### src/rtl/fetch_pkg.sv
// rtl/fetch_pkg.sv - shared types and constants for the instruction fetch unit
package fetch_pkg;

   typedef enum logic [1:0] {
      IDLE = 2'd0,
      REQ  = 2'd1,
      DROP = 2'd2
   } fetch_state_t;

   localparam logic [31:0] NOP_INSTR        = 32'h0000_0013;
   localparam logic [31:0] DEFAULT_RESET_PC = 32'h0000_0000;

endpackage

### src/rtl/fetch_buffer.sv
// rtl/fetch_buffer.sv - decode-facing output register with a single-entry skid slot
module fetch_buffer
   import fetch_pkg::*;
#(
   parameter int DATA_WIDTH = 32
) (
   input  logic                  clk,
   input  logic                  rst,
   input  logic                  i_flush,
   input  logic                  i_push_valid,
   input  logic [DATA_WIDTH-1:0] i_push_instr,
   input  logic [DATA_WIDTH-1:0] i_push_pc,
   input  logic                  i_out_ready,
   output logic                  o_out_valid,
   output logic [DATA_WIDTH-1:0] o_out_instr,
   output logic [DATA_WIDTH-1:0] o_out_pc,
   output logic [DATA_WIDTH-1:0] o_out_pc_plus4,
   output logic                  o_skid_empty_next
);

   localparam logic [DATA_WIDTH-1:0] W_NOP = DATA_WIDTH'(NOP_INSTR);

   logic                  r_out_valid;
   logic [DATA_WIDTH-1:0] r_out_instr;
   logic [DATA_WIDTH-1:0] r_out_pc;
   logic [DATA_WIDTH-1:0] r_out_pc_plus4;
   logic                  r_skid_valid;
   logic [DATA_WIDTH-1:0] r_skid_instr;
   logic [DATA_WIDTH-1:0] r_skid_pc;

   logic                  w_consume;
   logic                  w_out_free;

   assign w_consume  = r_out_valid & i_out_ready;
   assign w_out_free = ~r_out_valid | w_consume;

   // Skid occupancy after the coming edge; the fetch FSM uses it to decide whether to keep requesting
   always_comb begin
      o_skid_empty_next = 1'b1;
      if (!i_flush) begin
         if (w_out_free) begin
            o_skid_empty_next = ~(r_skid_valid & i_push_valid);
         end else begin
            o_skid_empty_next = ~(r_skid_valid | i_push_valid);
         end
      end
   end

   // Output register and skid slot: the skid entry is older, so it always drains ahead of new data
   always_ff @(posedge clk or posedge rst) begin
      if (rst) begin
         r_out_valid    <= 1'b0;
         r_out_instr    <= W_NOP;
         r_out_pc       <= '0;
         r_out_pc_plus4 <= '0;
         r_skid_valid   <= 1'b0;
         r_skid_instr   <= W_NOP;
         r_skid_pc      <= '0;
      end else if (i_flush) begin
         r_out_valid  <= 1'b0;
         r_skid_valid <= 1'b0;
      end else if (w_out_free) begin
         if (r_skid_valid) begin
            r_out_valid    <= 1'b1;
            r_out_instr    <= r_skid_instr;
            r_out_pc       <= r_skid_pc;
            r_out_pc_plus4 <= r_skid_pc + DATA_WIDTH'(4);
            r_skid_valid   <= i_push_valid;
            if (i_push_valid) begin
               r_skid_instr <= i_push_instr;
               r_skid_pc    <= i_push_pc;
            end
         end else if (i_push_valid) begin
            r_out_valid    <= 1'b1;
            r_out_instr    <= i_push_instr;
            r_out_pc       <= i_push_pc;
            r_out_pc_plus4 <= i_push_pc + DATA_WIDTH'(4);
         end else begin
            r_out_valid <= 1'b0;
         end
      end else if (i_push_valid) begin
         r_skid_valid <= 1'b1;
         r_skid_instr <= i_push_instr;
         r_skid_pc    <= i_push_pc;
      end
   end

   assign o_out_valid    = r_out_valid;
   assign o_out_instr    = r_out_valid ? r_out_instr : W_NOP;
   assign o_out_pc       = r_out_pc;
   assign o_out_pc_plus4 = r_out_pc_plus4;

endmodule

### src/rtl/fetch_unit.sv
// rtl/fetch_unit.sv - instruction fetch: PC register, imem request FSM and decode output buffer
module fetch_unit
   import fetch_pkg::*;
#(
   parameter int                      DATA_WIDTH = 32,
   parameter logic [DATA_WIDTH-1:0]   RESET_PC   = DATA_WIDTH'(DEFAULT_RESET_PC)
) (
   input  logic                  clk,
   input  logic                  rst,
   input  logic                  stall,
   input  logic                  redirect,
   input  logic [DATA_WIDTH-1:0] redirect_pc,
   output logic                  imem_req,
   output logic [DATA_WIDTH-1:0] imem_addr,
   input  logic                  imem_ack,
   input  logic [DATA_WIDTH-1:0] imem_rdata,
   output logic [DATA_WIDTH-1:0] instr,
   output logic [DATA_WIDTH-1:0] pc,
   output logic [DATA_WIDTH-1:0] pc_plus4,
   output logic                  instr_valid
);

   fetch_state_t          r_state;
   fetch_state_t          w_next_state;
   logic [DATA_WIDTH-1:0] r_fetch_pc;
   logic [DATA_WIDTH-1:0] r_drop_addr;

   logic [DATA_WIDTH-1:0] w_redirect_pc;
   logic                  w_fetch_ack;
   logic                  w_push;
   logic                  w_out_ready;
   logic                  w_skid_empty_next;

   // Low two bits of a redirect target are dropped so every request stays word aligned
   assign w_redirect_pc = redirect_pc & ~DATA_WIDTH'(3);
   assign w_fetch_ack   = (r_state == REQ) & imem_ack;
   assign w_push        = w_fetch_ack & ~redirect;
   assign w_out_ready   = ~stall;

   // State register
   always_ff @(posedge clk or posedge rst) begin
      if (rst) begin
         r_state <= IDLE;
      end else begin
         r_state <= w_next_state;
      end
   end

   // Next-state logic; redirect outranks both stall and ack
   always_comb begin
      w_next_state = r_state;
      case (r_state)
         IDLE: begin
            if (redirect || w_skid_empty_next) begin
               w_next_state = REQ;
            end
         end
         REQ: begin
            if (redirect) begin
               w_next_state = imem_ack ? REQ : DROP;
            end else if (imem_ack) begin
               w_next_state = w_skid_empty_next ? REQ : IDLE;
            end
         end
         DROP: begin
            if (imem_ack) begin
               w_next_state = REQ;
            end
         end
         default: w_next_state = IDLE;
      endcase
   end

   // Output logic; a DROP request keeps presenting the stale address until memory acknowledges it
   always_comb begin
      imem_req  = (r_state != IDLE);
      imem_addr = (r_state == DROP) ? r_drop_addr : r_fetch_pc;
   end

   // Fetch PC advances on each accepted fetch and jumps on redirect; wraps modulo 2^DATA_WIDTH
   always_ff @(posedge clk or posedge rst) begin
      if (rst) begin
         r_fetch_pc <= RESET_PC;
      end else if (redirect) begin
         r_fetch_pc <= w_redirect_pc;
      end else if (w_fetch_ack) begin
         r_fetch_pc <= r_fetch_pc + DATA_WIDTH'(4);
      end
   end

   // Capture the in-flight address when a redirect orphans an unacknowledged request
   always_ff @(posedge clk or posedge rst) begin
      if (rst) begin
         r_drop_addr <= '0;
      end else if ((r_state == REQ) && redirect && !imem_ack) begin
         r_drop_addr <= r_fetch_pc;
      end
   end

   fetch_buffer #(
      .DATA_WIDTH (DATA_WIDTH)
   ) u_buffer (
      .clk               (clk),
      .rst               (rst),
      .i_flush           (redirect),
      .i_push_valid      (w_push),
      .i_push_instr      (imem_rdata),
      .i_push_pc         (r_fetch_pc),
      .i_out_ready       (w_out_ready),
      .o_out_valid       (instr_valid),
      .o_out_instr       (instr),
      .o_out_pc          (pc),
      .o_out_pc_plus4    (pc_plus4),
      .o_skid_empty_next (w_skid_empty_next)
   );

endmodule

### config.mk
export PLATFORM = asap7
export DESIGN_NAME = fetch_unit
export DESIGN_NICKNAME = d
export VERILOG_FILES = /design/src/rtl/fetch_pkg.sv /design/src/rtl/fetch_buffer.sv /design/src/rtl/fetch_unit.sv
export SDC_FILE = /design/constraint.sdc
export NUM_CORES = 1
export LEC_CHECK = 0
export BUFFER_PORTS_ARGS = -buffer_cell BUFx2_ASAP7_75t_R
export CORE_ASPECT_RATIO = 1.1
export CORE_MARGIN = 3
export CORE_UTILIZATION = 55
export CORNER = BC
export DETAILED_ROUTE_END_ITERATION = 6
export GPL_TIMING_DRIVEN = 0
export PLACE_DENSITY = 0.83
export SYNTH_ARGS = -nofsm -noshare
export SYNTH_HDL_FRONTEND = slang
export SYNTH_SLANG_ARGS = --single-unit
export TNS_END_PERCENT = 20
### constraint.sdc
# times in ps, capacitances in fF
create_clock -name clk -period 638 [get_ports clk]
set_input_delay 0 -clock clk [delete_from_list [all_inputs] [get_ports clk]]
set_output_delay 0 -clock clk [all_outputs]
set_load 5 [all_outputs]
==> flow_summary.yaml, run 1 <==
setup_path:
  critPathKind: "reg2reg"
  crit_path_end_kind: "register"
  worstPathMaxFanout: 10
  required_ps: 696
  reg2reg_depth: 12
  cp-start-kind: "register"
  arrival_ps: 377
global_routing:
  overflow: 0
  m4_usage_pct: 4.23
  grt_pass1_wl_microns: 8120
  grt_pass1_vias: 14300
  use_m2_pct: 22.9
  grt_use_m3_pct: 23.6
  grt_max_degree: 62
  busiest_layer: "M3"
  grt_util_all_layers_pct: 10.9
floorplanning:
  die_height_microns: 24.8
  ioPinCount: 199
  core_area_sq_um: 313
  start_util_pct: 56.7
  die_w_microns: 23.1
  row_count: 68
  design.die.area_sq_um: 575
min_path:
  hp-class: "in2reg"
  whs_path_depth: 7
cells_and_area:
  syn_to_final_growth_pct: 33.5
  area.sequential_sq_um: 82.6
  antenna_cells: 0
  nets: 2106
  nFillCells: 1435
  multi_input_area_sq_um: 80.5
  final_area_sq_um: 237
  drive_gt1_share_pct: 46.6
timing:
  maxSlewHeadroom_pct: 50.1
  finalCriticalPeriod_ps: 319
  max_freq_mhz: 3140
  hold_violations: 0
  rsz0062_at_grt: "false"
  skew_ps: 4.84
  setup_violations: 0
  timing.final.crit_share_pct: 49.9
  drv_slew: 0
  hold_slack_ps: 2.68
  worstMarginPinSlew_ps: 160
  setup_ws_ps: 319
cts:
  postCtsSetupBuffers: 0
  cts_tree: "built"
  clk_latency_ps: 73
  clkSinkCount: 218
  max-clock-path-buffers: 3
  cts-root-buf: "BUFx4"
  h-tree-depth: 1
  cts_buffers: 25
  clk_pin_slew_ps: 12
pwr:
  switching_share_pct: 36.9
  ir_worst_vdd_v: 0.00303
  p_int_mw: 1.49
  seqPwrFrac_pct: 39.3
  p_comb_share_pct: 43.1
  power_mw: 2.35
  p_clk_share_pct: 17.5
  power_density_nw_per_um2: 9940
  p_leak_nw: 124
  p_sw_mw: 0.869
outcome:
  status: "finished clean"
synthesis:
  synth_flop_cell: "DFFASRHQNx1"
  postSynthCellCount: 1254
  ys_seq_elements: 218
  seq_area_frac_synth_pct: 46.6
  synth_warnings: 1
  synth_area_leaders: "DFFASRHQNx1 (47%), NAND2x1 (8.5%), OA21x2 (6.3%), AO21x1 (5.1%), OA211x2 (4.6%)"
  post-synth-top-count-cell: "DFFASRHQNx1"
  synth_top_area_share_pct: 46.6
  netlist.top_cell.by_area: "DFFASRHQNx1"
  synth_area_per_cell_sq_um: 0.142
  synth_top_cells_by_count: "DFFASRHQNx1 (218), NAND2x1 (173), INVx1 (132), OA21x2 (109), BUFx2 (104)"
  syn-cell-area_sq_um: 177
  yosysUniqueCellTypes: 36
  ys_async_sr_fraction_pct: 100
placed_design:
  gp_congestion: 0.580
  placed_area_sq_um: 206
  port_buffers: 189
  dp_hpwl_microns: 3750
  detailedPlace.worstSlack_ps: 342
route:
  route.detailed.wl_per_inst_microns: 2.47
  drtIter0Drc: 346
  totalWireLength_microns: 5400
  viasPerCell: 7.15
  firstDrtPassIters: 4
  vias: 15600
  ant_nets: 0
  drcViolationCount: 0
job:
  max-cap-violations: 0
-- placed cells by master (no fill, tap or decap), drive strengths merged, types with 3 or more instances in the layout --
cell / n
INV: 132
AO22: 6
TIEHI: 218
OAI21: 21
AO21: 104
XOR2: 9
AND2: 24
DFFASRHQN: 218
AO32: 7
OR2: 14
NAND2: 173
OR5: 8
OA211: 70
NOR3: 4
TIELO: 6
OR3: 39
OA21: 109
NOR2: 41
BUF: 690
OR4: 14
XNOR2: 31
AOI21: 46
AO221: 10
OA31: 3
AO222: 4
AND3: 45
-- cell type report --
cell class / instances / area share, %
multi-input cells: 789 / 34.0
repair buffers: 534 / 16.7
well taps: 136 / 1.67
tie cells: 224 / 4.14
plain buffers: 113 / 3.59
flip-flops and latches: 218 / 34.9
inverters: 132 / 2.45
clock buffers: 43 / 2.55
-- power groups by stage --
stage,sequential [mW],combinational [mW],clock (mW)
global route,0.935,1.05,0.429
finish,0.926,1.02,0.413
detailed placement,0.933,0.923,0
CTS,0.922,1.01,0.411
global placement,0.942,0.911,0
floorplan,0.925,0.737,0
-- timing repair --
action,CTS,global route
resized for setup,0,0
hold endpoints to repair,240,0
hold buffers,342,0
-- routing by layer --
metal / up-vias / routed length [microns]
M1: 5529 / -
M2: 8380 / 1590
M3: 1557 / 2730
M4: 176 / 895
M5: 2 / 192
M6: 0 / 0
M7: - / 0
-- worst paths after layout --
| check | startpoint | endpoint | slack [ps] |
|---|---|---|---|
| worst min register to register | u_buffer.o_out_pc_plus4[2]$_DFFE_PP0P_ | u_buffer.o_out_pc_plus4[2]$_DFFE_PP0P_ | 40 |
| min in group asynchronous | rst | u_buffer.o_out_pc[3]$_DFFE_PP0P_ | 3 |
| worst max register to register | r_state[0]$_DFFE_PP0P_ | u_buffer.r_skid_instr[9]$_DFFE_PP0P_ | 319 |
| worst min-delay path | imem_rdata[21] | u_buffer.r_skid_instr[21]$_DFFE_PP0P_ | 3 |
| worst max-delay path | r_state[0]$_DFFE_PP0P_ | u_buffer.r_skid_instr[9]$_DFFE_PP0P_ | 319 |
| max in group asynchronous | rst | u_buffer.r_out_instr[4]$_DFFE_PP1P_ | 529 |
-- metrics by stage --
step           std cells  utilization [%]  setup TNS [ps]
4_1_cts             2189             75.6               0
6_report            2189             75.6               0
3_3_place_gp        1801             65.4            -507
3_5_place_dp        1804             65.7               0
2_1_floorplan       1476                -               0
5_1_grt             2189             75.6               0
-- registers in the layout, indices dropped and copies added (netlist names) --
| register | cells |
|---|---|
| u_buffer.r_skid_valid | 1 |
| u_buffer.o_out_pc | 30 |
| u_buffer.o_out_pc_plus4 | 30 |
| r_drop_addr | 30 |
| r_state | 2 |
| u_buffer.r_out_instr | 32 |
| r_fetch_pc | 30 |
| u_buffer.r_skid_pc | 30 |
| u_buffer.o_out_valid | 1 |
| u_buffer.r_skid_instr | 32 |
-- worst max-delay path, cell delays in order, from the launching register on --
cell and delay, ps:
DFFASRHQNx1 38, BUFx2 24, INVx1 9, AND3x1 18, BUFx3 20, NAND2x1 28
OR2x2 25, BUFx2 20, BUFx2 29, BUFx2 35, NAND2x1 13, OA21x2 18
BUFx2 13
-- kinds of logic after synthesis --
family | share of synthesized area [%]
AO/OA/AOI/OAI | 23.3
adder cells (fa/ha/maj) | 0.0739
AND/OR/NAND/NOR | 18.4
flip-flops | 46.6
other | 0.0493
XOR/XNOR | 3.64
buffers and inverters | 8.05
No activity file was read; power rests on OpenSTA's default activity.
==> run 2, diff against run 1 <==
--- a/config.mk
+++ b/config.mk
@@ -8,11 +8,11 @@
 export BUFFER_PORTS_ARGS = -buffer_cell BUFx2_ASAP7_75t_R
 export CORE_ASPECT_RATIO = 1.1
 export CORE_MARGIN = 3
-export CORE_UTILIZATION = 55
+export CORE_UTILIZATION = 53
 export CORNER = BC
 export DETAILED_ROUTE_END_ITERATION = 6
 export GPL_TIMING_DRIVEN = 0
-export PLACE_DENSITY = 0.83
+export PLACE_DENSITY = 0.84
 export SYNTH_ARGS = -nofsm -noshare
 export SYNTH_HDL_FRONTEND = slang
 export SYNTH_SLANG_ARGS = --single-unit
==> constraint.sdc (replaced) <==
# times in ps, capacitances in fF
create_clock -name clk -period 283 [get_ports clk]
set_input_delay 0 -clock clk [delete_from_list [all_inputs] [get_ports clk]]
set_output_delay 0 -clock clk [all_outputs]
set_load 5 [all_outputs]
==> flow_summary.yaml, run 2 (synthesis results as in run 1) <==
cells_and_area:
  post-route-util_pct: 72.9
  layout_commonest_cell: "BUFx2"
  antenna_cells: 0
  mostFrequentLayoutCells: "BUFx2 (634), DFFASRHQNx1 (218), TIEHIx1 (218)"
  top_regs: "u_buffer.r_out_instr (32), u_buffer.r_skid_instr (32)"
  drive_gt1_share_pct: 47.1
  nFillCells: 1443
  final_area_sq_um: 240
  syn_to_final_growth_pct: 35.0
  nets: 2124
setup_path:
  cpPeakStageDelay_ps: 42
  worstPathMaxFanout: 6
  cp_top_family: "simple AND/OR/NAND/NOR gates"
  required_ps: 339
  cp_slowest_cell: "DFFASRHQNx1"
  crit_path_end_kind: "register"
  arrival_ps: 340
  path_cells: "BUFx6f -> OR5x1 -> BUFx6f -> OR5x1 -> BUFx6f -> OR3x2 -> OR3x1 -> XNOR2x1 -> OA222x2"
  critPathKind: "reg2reg"
  cpMostUsedCell: "BUFx6f"
  cp-start-kind: "register"
  path_buf_inv: 3
pwr:
  power_density_nw_per_um2: 22400
  ir_worst_vdd_v: 0.00604
  p_leak_nw: 127
route:
  totalWireLength_microns: 5540
  drcViolationCount: 0
  ant_nets: 0
  firstDrtPassIters: 6
  route.detailed.wl_per_inst_microns: 2.51
  viasPerCell: 7.20
  drtIter0Drc: 430
  vias: 15900
placed_design:
  gp_congestion: 0.592
  placed_area_sq_um: 206
  dp_hpwl_microns: 3790
  detailedPlace.worstSlack_ps: -12.1
  port_buffers: 189
min_path:
  hp-class: "in2reg"
cts:
  h-tree-depth: 1
  clk_latency_ps: 73
  cts_buffers: 25
  max-clock-path-buffers: 3
  cts_tree: "built"
  clkSinkCount: 218
  clk_pin_slew_ps: 14
  cts-root-buf: "BUFx4"
timing:
  max_freq_mhz: 3520
  skew_ps: 6.14
  hold_violations: 0
  timing.final.crit_share_pct: 100
  finalCriticalPeriod_ps: 284
  setup_ws_ps: -1.03
  maxSlewHeadroom_pct: 45.8
  drv_slew: 0
  worstMarginPinSlew_ps: 173
  hold_slack_ps: 2.48
  rsz0062_at_grt: "true"
  setup_violations: 1
outcome:
  failed_checks: "negative setup slack"
  status: "complete, but fails checks"
global_routing:
  grt_pass1_vias: 14200
  overflow: 0
  grt_pass1_wl_microns: 8170
  grt_util_all_layers_pct: 10.7
  grt_max_degree: 72
job:
  max-cap-violations: 0
floorplanning:
  ioPinCount: 199
  die_height_microns: 25.2
  design.die.area_sq_um: 591
  core_area_sq_um: 329
  row_count: 70
  die_w_microns: 23.4
  start_util_pct: 54.0
## run 2: changes by cell type in the layout (fill, tap and decap cells not counted)
cell	before	now
BUFx2	648	634
INVx3	1	0
NAND2x1	173	172
BUFx3	6	27
INVx5	0	2
NAND2x2	0	1
BUFx6f	2	4
OR5x1	8	7
BUFx8	26	33
OR5x2	0	1
## run 2: routing by layer
metal	track usage (%)	vias up	wire (microns)
M6	0	0	0
M3	22.9	1609	2790
M4	4.42	174	968
M5	2.26	2	201
M2	22.3	8556	1580
M7	0	-	0
M1	-	5563	-
## run 2: final timing paths
kind	startpoint	to	slack (ps)	depth (start not counted)
min in group asynchronous	rst	u_buffer.r_skid_pc[27]$_DFFE_PP0P_	4	8
worst min register to register	u_buffer.o_out_pc_plus4[25]$_DFFE_PP0P_	u_buffer.o_out_pc_plus4[25]$_DFFE_PP0P_	39	1
max in group asynchronous	rst	r_drop_addr[8]$_DFFE_PP0P_	149	9
worst max-delay path	r_fetch_pc[2]$_DFFE_PP0P_	u_buffer.o_out_pc_plus4[31]$_DFFE_PP0P_	-1	9
worst min-delay path	imem_rdata[29]	u_buffer.r_skid_instr[29]$_DFFE_PP0P_	2	7
worst max register to register	r_fetch_pc[2]$_DFFE_PP0P_	u_buffer.o_out_pc_plus4[31]$_DFFE_PP0P_	-1	9
## run 2: repair_timing
item / in CTS / in global routing
hold buffers: 338 / 2
setup buffers: 0 / 20
endpoints found under the setup margin: 13 / 27
endpoints found under the hold margin: 359 / 2
pin swaps: 1 / 5
resized for setup: 2 / 6
gates cloned: 0 / 0
## run 2: cell type report
class                   instances  area (sq um)  share of cell area (%)
clock buffers                  41          6.60                    2.76
clock inverters                 1         0.102                  0.0426
inverters                     132          5.83                    2.43
multi-input cells             789          80.6                    33.6
flip-flops and latches        218          82.6                    34.5
plain buffers                 113          8.68                    3.62
well taps                     140          4.08                    1.70
repair buffers                552          41.3                    17.2
tie cells                     224          9.80                    4.09
## run 2: stage by stage
| stage | setup TNS (ps) | power (mW) | cells |
|---|---|---|---|
| global route | -4.86 | 5.50 | 2210 |
| floorplan | 0 | 3.73 | 1476 |
| global placement | -73.5 | 4.16 | 1805 |
| CTS | -2.37 | 5.30 | 2188 |
| detailed placement | -112 | 4.19 | 1808 |
| finish | -1.03 | 5.36 | 2210 |
## run 2: worst min-delay path, delay by kind of cell
| kind | cells | cell delay, ps |
|---|---|---|
| buf+inv | 6 | 71 |
| compound gates | 1 | 16 |
## run 2: where the power goes
group          switching (mW)  internal (mW)  leakage (nW)
combinational            1.19           1.07          95.1
clock                   0.422          0.594          5.74
sequential              0.357           1.73          26.0
